[config.mk]
export PLATFORM = ihp-sg13g2
export DESIGN_NAME = gameplay_datapath
export DESIGN_NICKNAME = d
export VERILOG_FILES = /design/src/rtl/gameplay_datapath.sv
export SDC_FILE = /design/constraint.sdc
export NUM_CORES = 1
export LEC_CHECK = 0
export CAP_MARGIN = 20
export CELL_PAD_IN_SITES_DETAIL_PLACEMENT = 1
export CELL_PAD_IN_SITES_GLOBAL_PLACEMENT = 1
export CORE_MARGIN = 18
export CORE_UTILIZATION = 45
export DETAILED_ROUTE_END_ITERATION = 10
export DONT_BUFFER_PORTS = 1
export MAX_ROUTING_LAYER = Metal4
export PLACE_DENSITY = 0.86
export SYNTH_ARGS = -nofsm -noshare
export SYNTH_HDL_FRONTEND = slang
export SYNTH_SLANG_ARGS = --single-unit
[constraint.sdc]
create_clock -name clk -period 4.9 [get_ports clk]
set_clock_uncertainty 0.2 [all_clocks]
set_input_delay 0.735 -clock clk [delete_from_list [all_inputs] [get_ports clk]]
set_output_delay 0.735 -clock clk [all_outputs]
set_load 0.1 [all_outputs]
[src/rtl/gameplay_datapath.sv]
// Gameplay datapath: moving block position/direction, saved column,
// score and chances, driven by strobes from the gameplay FSM.
module gameplay_datapath #(
  parameter int unsigned TICK_DIV     = 500000,
  parameter int unsigned STEP         = 1,
  parameter int unsigned X_MAX        = 144,
  parameter int unsigned ROW0_Y       = 104,
  parameter int unsigned INIT_CHANCES = 10,
  parameter int unsigned OVERLAP_TOL  = 8
) (
  input  logic       clk,
  input  logic       reset,
  input  logic       ld_x,
  input  logic       ld_y,
  input  logic       ld_d,
  input  logic       enable,
  input  logic       pause,
  input  logic       save_x,
  input  logic       inc_score,
  input  logic       dec_chances,
  input  logic       new_direction,
  input  logic [7:0] new_x_position,
  input  logic [6:0] new_y_position,
  output logic [7:0] x_pos,
  output logic [6:0] y_pos,
  output logic       direction,
  output logic [7:0] prev_x,
  output logic [3:0] score,
  output logic [3:0] chances,
  output logic       c,
  output logic       o
);

  localparam int unsigned   CW        = (TICK_DIV > 1) ? $clog2(TICK_DIV) : 1;
  localparam logic [CW-1:0] TICK_LAST = CW'(TICK_DIV - 1);
  localparam logic [8:0]    STEP9     = 9'(STEP);
  localparam logic [8:0]    XMAX9     = 9'(X_MAX);
  localparam logic [8:0]    TOL9      = 9'(OVERLAP_TOL);
  localparam logic [6:0]    ROW0_Y7   = 7'(ROW0_Y);
  localparam logic [3:0]    INIT_CH4  = 4'(INIT_CHANCES);

  logic [CW-1:0] tick_cnt;
  logic          run;
  logic          tick;
  logic          new_game;
  logic [8:0]    x9;
  logic [8:0]    px9;
  logic [8:0]    x_up;
  logic [8:0]    x_dn;
  logic [8:0]    diff;
  logic [7:0]    x_mv;
  logic          dir_mv;

  assign run      = enable & ~pause & ~ld_x;
  assign tick     = run & (tick_cnt == TICK_LAST);
  assign new_game = ld_y & (new_y_position == ROW0_Y7);
  assign x9       = {1'b0, x_pos};
  assign px9      = {1'b0, prev_x};
  assign x_up     = x9 + STEP9;
  assign x_dn     = x9 - STEP9;

  // Next position/direction if a movement tick occurs, clamping and bouncing at the edges.
  always_comb begin
    x_mv   = x_pos;
    dir_mv = direction;
    if (direction) begin
      if (x_up <= XMAX9) begin
        x_mv = 8'(x_up);
      end else begin
        x_mv   = 8'(XMAX9);
        dir_mv = 1'b0;
      end
    end else begin
      if (x9 >= STEP9) begin
        x_mv = 8'(x_dn);
      end else begin
        x_mv   = '0;
        dir_mv = 1'b1;
      end
    end
  end

  // Movement tick divider: cleared by a position load, frozen by pause or !enable.
  always_ff @(posedge clk) begin
    if (reset) begin
      tick_cnt <= '0;
    end else if (ld_x || tick) begin
      tick_cnt <= '0;
    end else if (run) begin
      tick_cnt <= tick_cnt + 1'b1;
    end
  end

  // Horizontal position and direction; an explicit direction load beats an edge bounce.
  always_ff @(posedge clk) begin
    if (reset) begin
      x_pos     <= '0;
      direction <= 1'b1;
    end else begin
      if (ld_x) begin
        x_pos <= new_x_position;
      end else if (tick) begin
        x_pos <= x_mv;
      end
      if (ld_d) begin
        direction <= new_direction;
      end else if (tick) begin
        direction <= dir_mv;
      end
    end
  end

  // Saved column (takes the pre-edge x even when x is reloaded) and row position.
  always_ff @(posedge clk) begin
    if (reset) begin
      prev_x <= '0;
      y_pos  <= ROW0_Y7;
    end else begin
      if (save_x) prev_x <= x_pos;
      if (ld_y)   y_pos  <= new_y_position;
    end
  end

  // Score and chances with saturation; loading the first row restarts the game.
  always_ff @(posedge clk) begin
    if (reset || new_game) begin
      score   <= '0;
      chances <= INIT_CH4;
    end else begin
      if (inc_score && (score != '1))     score   <= score + 4'd1;
      if (dec_chances && (chances != '0)) chances <= chances - 4'd1;
    end
  end

  // Status flags back to the FSM.
  always_comb begin
    diff = (x9 >= px9) ? (x9 - px9) : (px9 - x9);
    o    = (diff <= TOL9);
    c    = (chances != '0);
  end

endmodule

Yosys cells after proc, flatten, opt, wreduce, memory -nomap -nowiden:

Index checks and enable logic that the tools add are counted.

* output and inout bits: 34
* register bits: 51
* bits of input ports: 26
* word-level logic and storage cells: 46

* $add $sub $neg: 7
* equality and inequality tests: 3
* bitwise operators: 6
* muxes and demuxes: 11
* order comparisons: 4
* reductions and logical operators: 8

Operator list (number)
* two-way mux 8 bit: 5
* adder 19 x 1 -> 19 bit, second input constant: 1
* equality test 19 bit, second input constant: 1
* subtractor 8 x 8 -> 9 bit: 2
* adder 8 x 1 -> 9 bit, second input constant: 1
* <= comparator 9 x 4 -> 1 bit, second input constant: 1
* <= comparator 9 x 8 -> 1 bit, second input constant: 1
* two-way mux 9 bit: 1
* greater-or-equal comparator 8 x 1 -> 1 bit, second input constant: 1
* greater-or-equal comparator 8 bit: 1
* subtractor 8 x 1 -> 8 bit, second input constant: 1
* equality test 7 bit, second input constant: 1
* two-way mux 1 bit: 5
* adder 4 x 1 -> 4 bit, second input constant: 1
* bitwise AND 1 bit: 4
* inequality test 4 bit, second input constant: 1
* nonzero test 2 bit: 2
* nonzero test 4 bit: 1
* subtractor 4 x 1 -> 4 bit, second input constant: 1
* logical AND 1 bit: 2
* logical OR 1 bit: 2
* NOT 1 bit: 2
* OR reduction 2 bit: 1

Logic depth before layout (Yosys ltp):

Gate-level depths: netlist (run 1).

* word-level depth: 6
* gate-level depth with buffers: 13
* depth with buffers taken out: 9

Least setup slack after synthesis (run 1):

OpenSTA, ideal clock, no wires.

* path type: reg-to-output
* start: register x_pos[2]
* end: output o
* slack: 1764 ps
* required time: 3965 ps
* arrival: 2201 ps
* buffers on the path: 4
* stages on the path, launching flop included: 14
* path through: dfrbpq_1 buf_16 nor2b_2 o21ai_1 buf_4 or4_2 nand3_1 buf_4 a22oi_1 buf_4 a21o_1 a22oi_1 and4_1 mux2_1

* cells in the longest elaborated chain, start to end: 3
* elaborated cells between the ends (all ways): 5
* classes of those cells: add/sub: 2; order compare: 2; mux: 1

RTL lines
* start, declared: RTL line 24 `output logic [7:0] x_pos,`
* start signal, assigned: RTL line 101 `x_pos <= new_x_position;`
* start signal, assigned: RTL line 103 `x_pos <= x_mv;`
* subtractor 8 x 8 -> 9 bit / greater-or-equal comparator 8 bit (equally long branches): RTL line 137 `diff = (x9 >= px9) ? (x9 - px9) : (px9 - x9);`
* two-way mux 9 bit *: RTL line 137
* <= comparator 9 x 4 -> 1 bit *: RTL line 138 `o = (diff <= TOL9);`
* end, declared: RTL line 31 `output logic o`

Every way passes the cells marked *; elsewhere a longest branch is shown, timed or not.

Final worst setup path (run 1):

* start: register prev_x[2]
* end: output o

* cells in the longest elaborated chain, start to end: 3
* elaborated cells between the ends (all ways): 5
* classes of those cells: add/sub: 2; order compare: 2; mux: 1

RTL lines
* start, declared: RTL line 27 `output logic [7:0] prev_x,`
* start signal, assigned: RTL line 119 `if (save_x) prev_x <= x_pos;`
* subtractor 8 x 8 -> 9 bit / greater-or-equal comparator 8 bit (equally long branches): RTL line 137
* two-way mux 9 bit *: RTL line 137
* <= comparator 9 x 4 -> 1 bit *: RTL line 138

Marks and branches as above.

==> results of run 1 <==
[sequential cells by signal, summed over array words and instances, names as in the netlist]
register   flops
score          4
chances        4
tick_cnt      19
y_pos          7
prev_x         8
direction      1
x_pos          8
[per-stage QoR]
stage / instance area (um2) / hold WS, ns / total power [mW] / util / setup WS, ns
after floorplan: 7020 / 0.107 / 0.757 / - / 1.76
after global placement: 6680 / 0.119 / 0.762 / 0.471 / 1.45
after detailed placement: 6680 / 0.131 / 0.767 / 0.471 / 1.30
after CTS: 6840 / 0.148 / 0.934 / 0.482 / 1.02
after global routing: 6840 / 0.156 / 0.967 / 0.482 / 0.812
final: 6840 / 0.140 / 0.927 / 0.482 / 1.06
[cells in the mapped netlist, types with 8 or more instances]
cell      count  share of area
buf_1        22          0.024
a21oi_1      42          0.057
dfrbpq_1     51           0.38
nor2_1       59          0.064
o21ai_1      28          0.038
nand2_1      43          0.047
nor2b_1      16          0.022
nor3_1       16          0.022
xnor2_1      11          0.024
nand2b_1     36          0.049
nor4_1        9          0.015
nand3_1      21          0.029
a221oi_1      8          0.017
inv_1        11         0.0090
xor2_1       12          0.026
[report_power, final]
group	internal, mW	switching, mW	total (mW)
Clock	0.0709	0.0957	0.167
Combinational	0.0513	0.0849	0.136
Sequential	0.573	0.0511	0.624
[kinds of logic (layout without fill, tap and decap cells)]
logic type	after synthesis	count (layout)	share of synthesized area
buffers and inverters	49	46	0.0834
other	1	51	0.00109
AND/OR/NAND/NOR	250	250	0.338
multiplexers	6	6	0.0166
XOR/XNOR	23	23	0.0501
flip-flops	51	51	0.375
AO/OA/AOI/OAI	91	91	0.136
[worst reg2reg max path, delay by kind of cell (launching register included)]
family / cells / stage delay [ns]
AO/OA/AOI/OAI: 3 / 0.36
buffers and inverters: 2 / 0.46
flip-flops: 1 / 0.49
AND/OR/NAND/NOR: 6 / 0.63
[final cells by class]
| class | count | area [um2] | area share |
|---|---|---|---|
| multi-input combinational | 370 | 3600 | 0.526 |
| clock inverter | 5 | 27.2 | 0.00398 |
| timing repair buffer | 20 | 145 | 0.0212 |
| sequential | 51 | 2500 | 0.365 |
| inverter | 12 | 67.1 | 0.00982 |
| clock buffer | 9 | 131 | 0.0191 |
| tie | 51 | 370 | 0.0541 |
[routing by layer]
metal / global-route usage / vias up / share of wire
Metal1: - / 1689 / -
Metal2: 0.197 / 1447 / 0.57
Metal3: 0.111 / 57 / 0.41
Metal4: 0 / 0 / 0.020
Metal5: - / - / 0
[worst max-delay path by stage]
stage                      startpoint  end  slack [ns]  cells past startpoint
5_1_grt        prev_x[2]$_SDFFE_PP0P_    o        0.81                      9
6_report       prev_x[2]$_SDFFE_PP0P_    o        1.06                      9
3_3_place_gp   prev_x[1]$_SDFFE_PP0P_    o        1.45                      9
4_1_cts        prev_x[2]$_SDFFE_PP0P_    o        1.02                      9
2_1_floorplan   x_pos[2]$_SDFFE_PP0P_    o        1.76                     13
3_5_place_dp   prev_x[2]$_SDFFE_PP0P_    o        1.30                      9
==> impl_metrics.tcl, run 1 <==
set metrics [dict create \
    dp.cells 504 \
    totalWireLength_mm 13.2 \
    arrival_ns 2.91 \
    drc 0 \
    root_buffer "buf_4" \
    via_count 3193 \
    start_util 0.470 \
    dr.pass1.iters 4 \
    ant_nets 0 \
    wl_metal3_mm 5.44 \
    fp.dieW_um 158 \
    synth-main-ff-cell "dfrbpq_1" \
    p_leak_nw 423 \
    avgSynthCellArea_um2 14.1 \
    io_buffers 0 \
    cts_buffer_depth 2 \
    finalSetupViolCount 0 \
    max_slew.worst_pin.slew_ns 0.888 \
    setup_tns_ns 0 \
    insertion_delay_ns 0.24 \
    endpoint_kind "output pin" \
    critPathKind "reg -> out" \
    whs_endpoint "tick_cnt[18]$_SDFFE_PP0P_" \
    routedWlPerCell_um 25.4 \
    rsz0062_at_grt "false" \
    drt_iter0_markers 130 \
    grt_pass1_vias 3327 \
    htreeDepth 3 \
    grt_max_degree 27 \
    ff2ff_setup_slack_ns 2.62 \
    viasPerCell 6.16 \
    wl_metal4_um 257 \
    track_usage 0.103 \
    synthCells 471 \
    reg2reg_depth 11 \
    n_antenna_cell 0 \
    place_hpwl_mm 10.5 \
    ys_seq_area_frac 0.375 \
    fin_crit_sh 0.785 \
    max_freq_mhz 260 \
    core_area_mm2 0.0142 \
    worstSetupStartpointType "flop" \
    antenna_found_initial 0 \
    wirelength_metal2_mm 7.47 \
    area_delta_synth_final_pct 2.67 \
    crit_path_max_incr_delay_ns 0.55 \
    final_cell_mix "59 x nor2_1, 51 x dfrbpq_1, 51 x tiehi, 43 x nand2_1, 42 x a21oi_1" \
    min_path_cells 2 \
    max-vdd-ir-drop_uv 1860 \
    cts_buffers 9 \
    min_from "tick_cnt[18]$_SDFFE_PP0P_" \
    syn_area_mm2 0.00666 \
    yosys_warnings 1 \
    report.final.slew_viol_count 0 \
    grt_remaining_overflow 0 \
    ctsResizeCount 0 \
    r2r-start "x_pos[3]$_SDFFE_PP0P_" \
    nNetsFinal 541 \
    drive_above_1_share 0.0386 \
    min_period_ns 3.84 \
    gp_congestion 0.657 \
    drv_fanout 0 \
    r2r_end "x_pos[5]$_SDFFE_PP0P_" \
    crit_buf_inv 0 \
    fill_cells 1048 \
    final_common_cell "nor2_1" \
    hold_buffers 0 \
    grt_pass1_wl_mm 21.2 \
    die_h_um 158 \
    cts_sinks 51 \
    max-cap-violations 0 \
    die-area_mm2 0.0249 \
    crit_family "simple AND/OR/NAND/NOR gates" \
    io_pins 60 \
    tap_cells 0 \
    worstPathCellList "nand2b_1 -> o21ai_1 -> or4_2 -> nand3_1 -> a22oi_1 -> mux2_1 -> or4_1 -> o21ai_1 -> mux2_1" \
    ys_types 40 \
    status "complete, no violations" \
    final_cells 518 \
    powerDensity_mw_per_mm2 136 \
    cts_tree "built" \
    rows 31 \
    path_max_fanout 8 \
    hold_viol_final 0 \
    ys_ff_latch 51 \
    cts_setup_buffers 0 \
    clk_pin_slew_ns 0.05 \
    slew_headroom 0.646 \
    cp_data_required_time_ns 3.96 \
    critPathSlowestCell "dfrbpq_1" \
    min_path_type "reg -> reg" \
]
Power figures use the tool's default switching activity.
==> run 2, diff against run 1 <==
--- a/config.mk
+++ b/config.mk
@@ -5,6 +5,7 @@
 export SDC_FILE = /design/constraint.sdc
 export NUM_CORES = 1
 export LEC_CHECK = 0
+export ABC_AREA = 1
 export CAP_MARGIN = 20
 export CELL_PAD_IN_SITES_DETAIL_PLACEMENT = 1
 export CELL_PAD_IN_SITES_GLOBAL_PLACEMENT = 1
@@ -13,7 +14,7 @@
 export DETAILED_ROUTE_END_ITERATION = 10
 export DONT_BUFFER_PORTS = 1
 export MAX_ROUTING_LAYER = Metal4
-export PLACE_DENSITY = 0.86
+export PLACE_DENSITY = 0.88
 export SYNTH_ARGS = -nofsm -noshare
 export SYNTH_HDL_FRONTEND = slang
 export SYNTH_SLANG_ARGS = --single-unit
==> constraint.sdc (replaced) <==
create_clock -name clk -period 4 [get_ports clk]
set_clock_uncertainty 0.2 [all_clocks]
set_input_delay 0.6 -clock clk [delete_from_list [all_inputs] [get_ports clk]]
set_output_delay 0.6 -clock clk [all_outputs]
set_load 0.1 [all_outputs]
==> run 2 against run 1 <==
  * Sequential share of layout area grew 4.7 points
  * Setup slack lost 0.41 ns
  * First-iteration DRC count rose by 6.2%
  * Critical endpoint unchanged
  * Highest routed layer unchanged
  * Combinational power is 4% higher
  * Hold slack worse by 0.022 ns
  * Utilization grew 1.6 points
==> impl_metrics.tcl, run 2 <==
set metrics [dict create \
    final_cell_mix "66 x inv_1, 63 x nor2_1, 51 x dfrbpq_1, 51 x tiehi, 48 x nand2_1" \
    grt_pass1_wl_mm 18.7 \
    min_period_ns 3.36 \
    p_int_mw 0.835 \
    cts_tree "built" \
    synth.area.top_cells "dfrbpq_1 45%, nor2_1 8.2%, o21ai_1 6.3%" \
    status "complete, no violations" \
    cts_sinks 51 \
    cp_data_required_time_ns 3.20 \
    postLayoutCoreUtil 0.498 \
    powerDensity_mw_per_mm2 186 \
    hold_ws_ns 0.118 \
    report.final.slew_viol_count 0 \
    pre_cts_ws_ns 0.908 \
    regMostFlops "tick_cnt" \
    p_leak_nw 345 \
    swShare 0.259 \
    worstSetupStartpointType "flop" \
    critPathKind "reg -> out" \
    io_buffers 0 \
    netlist_top_cells_count "63 x nor2_1, 61 x inv_1, 51 x dfrbpq_1, 48 x nand2_1, 39 x o21ai_1" \
    grt_pass1_vias 2912 \
    synth_top_area_frac 0.448 \
    dr.pass1.iters 4 \
    synthCells 424 \
    place_area_mm2 0.00590 \
    setup_ws_ns 0.644 \
    ant_nets 0 \
    yosysMostFrequentCell "nor2_1" \
    hold_buffers 0 \
    synth_top_cell_by_area "dfrbpq_1" \
    top_regs "tick_cnt (19), prev_x (8), x_pos (8)" \
    reg2reg_depth 13 \
    drt_iter0_markers 138 \
    grt_max_degree 17 \
    cts_buffers 9 \
    io_pins 60 \
    p_seq_frac 0.693 \
    nNetsFinal 509 \
    tap_cells 0 \
    n_antenna_cell 0 \
    routedWlPerCell_um 23.7 \
    core_area_mm2 0.0122 \
    max-cap-violations 0 \
    ctsResizeCount 0 \
    dp.cells 472 \
    place_hpwl_mm 9.47 \
    viasPerCell 5.75 \
    start_util 0.459 \
    rows 29 \
    power_mw 1.13 \
    area_delta_synth_final_pct 8.66 \
    max-vdd-ir-drop_uv 1800 \
    largest_reg_flops 19 \
    drv_fanout 0 \
    syn_area_mm2 0.00557 \
    totalWireLength_mm 11.5 \
    setup_tns_ns 0 \
    arrival_ns 2.56 \
    cts_setup_buffers 0 \
    clk_pin_slew_ns 0.05 \
    max_freq_mhz 298 \
    root_buffer "buf_4" \
    worstPathCellList "inv_1 -> nor2_1 -> nor2_1 -> and2_1 -> nand2_2 -> nand3_1 -> nand2_2 -> nand2_2 -> nand2_2 -> nand3_1 -> nand2_1 -> nand3_1 -> nand3_1 -> nand2_1 -> nor2b_1 -> buf_1" \
    crit_path_max_incr_delay_ns 0.50 \
    fin_crit_sh 0.839 \
    drive_above_1_share 0.0658 \
    hold_viol_final 0 \
    critPathSlowestCell "dfrbpq_1" \
    track_usage 0.104 \
    grt_remaining_overflow 0 \
    clockPowerShare 0.181 \
    gp_congestion 0.614 \
    drc 0 \
    antenna_found_initial 0 \
    die_h_um 147 \
    avgSynthCellArea_um2 13.1 \
    via_count 2793 \
    cp.depth 16 \
    htreeDepth 3 \
    min_path_cells 2 \
    fp.dieW_um 147 \
    insertion_delay_ns 0.23 \
    fin_area_mm2 0.00606 \
    max_slew.worst_pin.slew_ns 0.535 \
    yosys_warnings 1 \
    slew_headroom 0.786 \
    die-area_mm2 0.0217 \
    path_max_fanout 8 \
    ys_types 31 \
    ys_seq_area_frac 0.448 \
    crit_buf_inv 2 \
    switching_power_mw 0.292 \
    endpoint_kind "output pin" \
    crit_family "simple AND/OR/NAND/NOR gates" \
    combPwrFrac 0.125 \
    synth-main-ff-cell "dfrbpq_1" \
    cts_buffer_depth 2 \
    ys_ff_latch 51 \
    final_cells 486 \
    finalSetupViolCount 0 \
    rsz0062_at_grt "false" \
    final_common_cell "inv_1" \
    min_path_type "reg -> reg" \
]
## run 2: cell count changes in the layout (fill, tap and decap cells not counted), moves of 6 or more
| cell | delta |
|---|---|
| or3_1 | -6 |
| xor2_1 | -11 |
| inv_1 | +50 |
| nand2_2 | +9 |
| nand2b_1 | -27 |
| and3_1 | -6 |
| xnor2_1 | -8 |
| o21ai_1 | +11 |
| buf_1 | -14 |
| a22oi_1 | -6 |
| nor2b_1 | -11 |
| nand3_1 | +10 |
| nor3_1 | +10 |
| nor4_1 | -6 |
## run 2: kinds of logic after synthesis
logic type,Yosys count,share of synthesized area
AOI/OAI and AO/OA,82,0.138
xor gates and xnor gates,4,0.0104
buffers and inverters,76,0.0846
DFF,51,0.448
other,1,0.00130
and+or+nand+nor,210,0.317
## run 2: routing by layer
layer / track usage / routed length, um / vias up / share of wire
Metal4: 0 / 207 / 0 / 0.018
Metal1: - / - / 1493 / -
Metal5: - / 0 / - / 0
Metal2: 0.214 / 6990 / 1263 / 0.61
Metal3: 0.100 / 4310 / 37 / 0.37
## run 2: final timing paths
kind,from,endpoint,slack (ns)
min,tick_cnt[13]$_SDFFE_PP0P_,tick_cnt[13]$_SDFFE_PP0P_,0.12
min reg2reg,tick_cnt[13]$_SDFFE_PP0P_,tick_cnt[13]$_SDFFE_PP0P_,0.12
max,x_pos[6]$_SDFFE_PP0P_,o,0.64
max reg2reg,x_pos[1]$_SDFFE_PP0P_,x_pos[0]$_SDFFE_PP0P_,1.73
## run 2: layout make-up
cell class	instances	area [um2]
tie cells	51	370
inverters	68	390
clock inverters	5	27.2
multi-input cells	296	2600
flip-flops and latches	51	2500
clock buffers	9	131
fillers	923	6100
repair buffers	6	43.5
## run 2: worst reg2reg max path, delay by kind of cell, from the launching register on
family,cells,stage delay [ns]
flip-flops,1,0.23
buffers and inverters,4,0.58
AND/OR/NAND/NOR,7,0.82
AO/OA/AOI/OAI,2,0.33
## run 2: power by group through the flow
stage          clock (mW)  sequential [mW]  combinational [mW]
4_1_cts             0.215            0.782               0.140
2_1_floorplan           0            0.787               0.115
6_report            0.204            0.782               0.141
3_3_place_gp            0            0.792               0.132
3_5_place_dp            0            0.792               0.139
5_1_grt             0.238            0.782               0.161
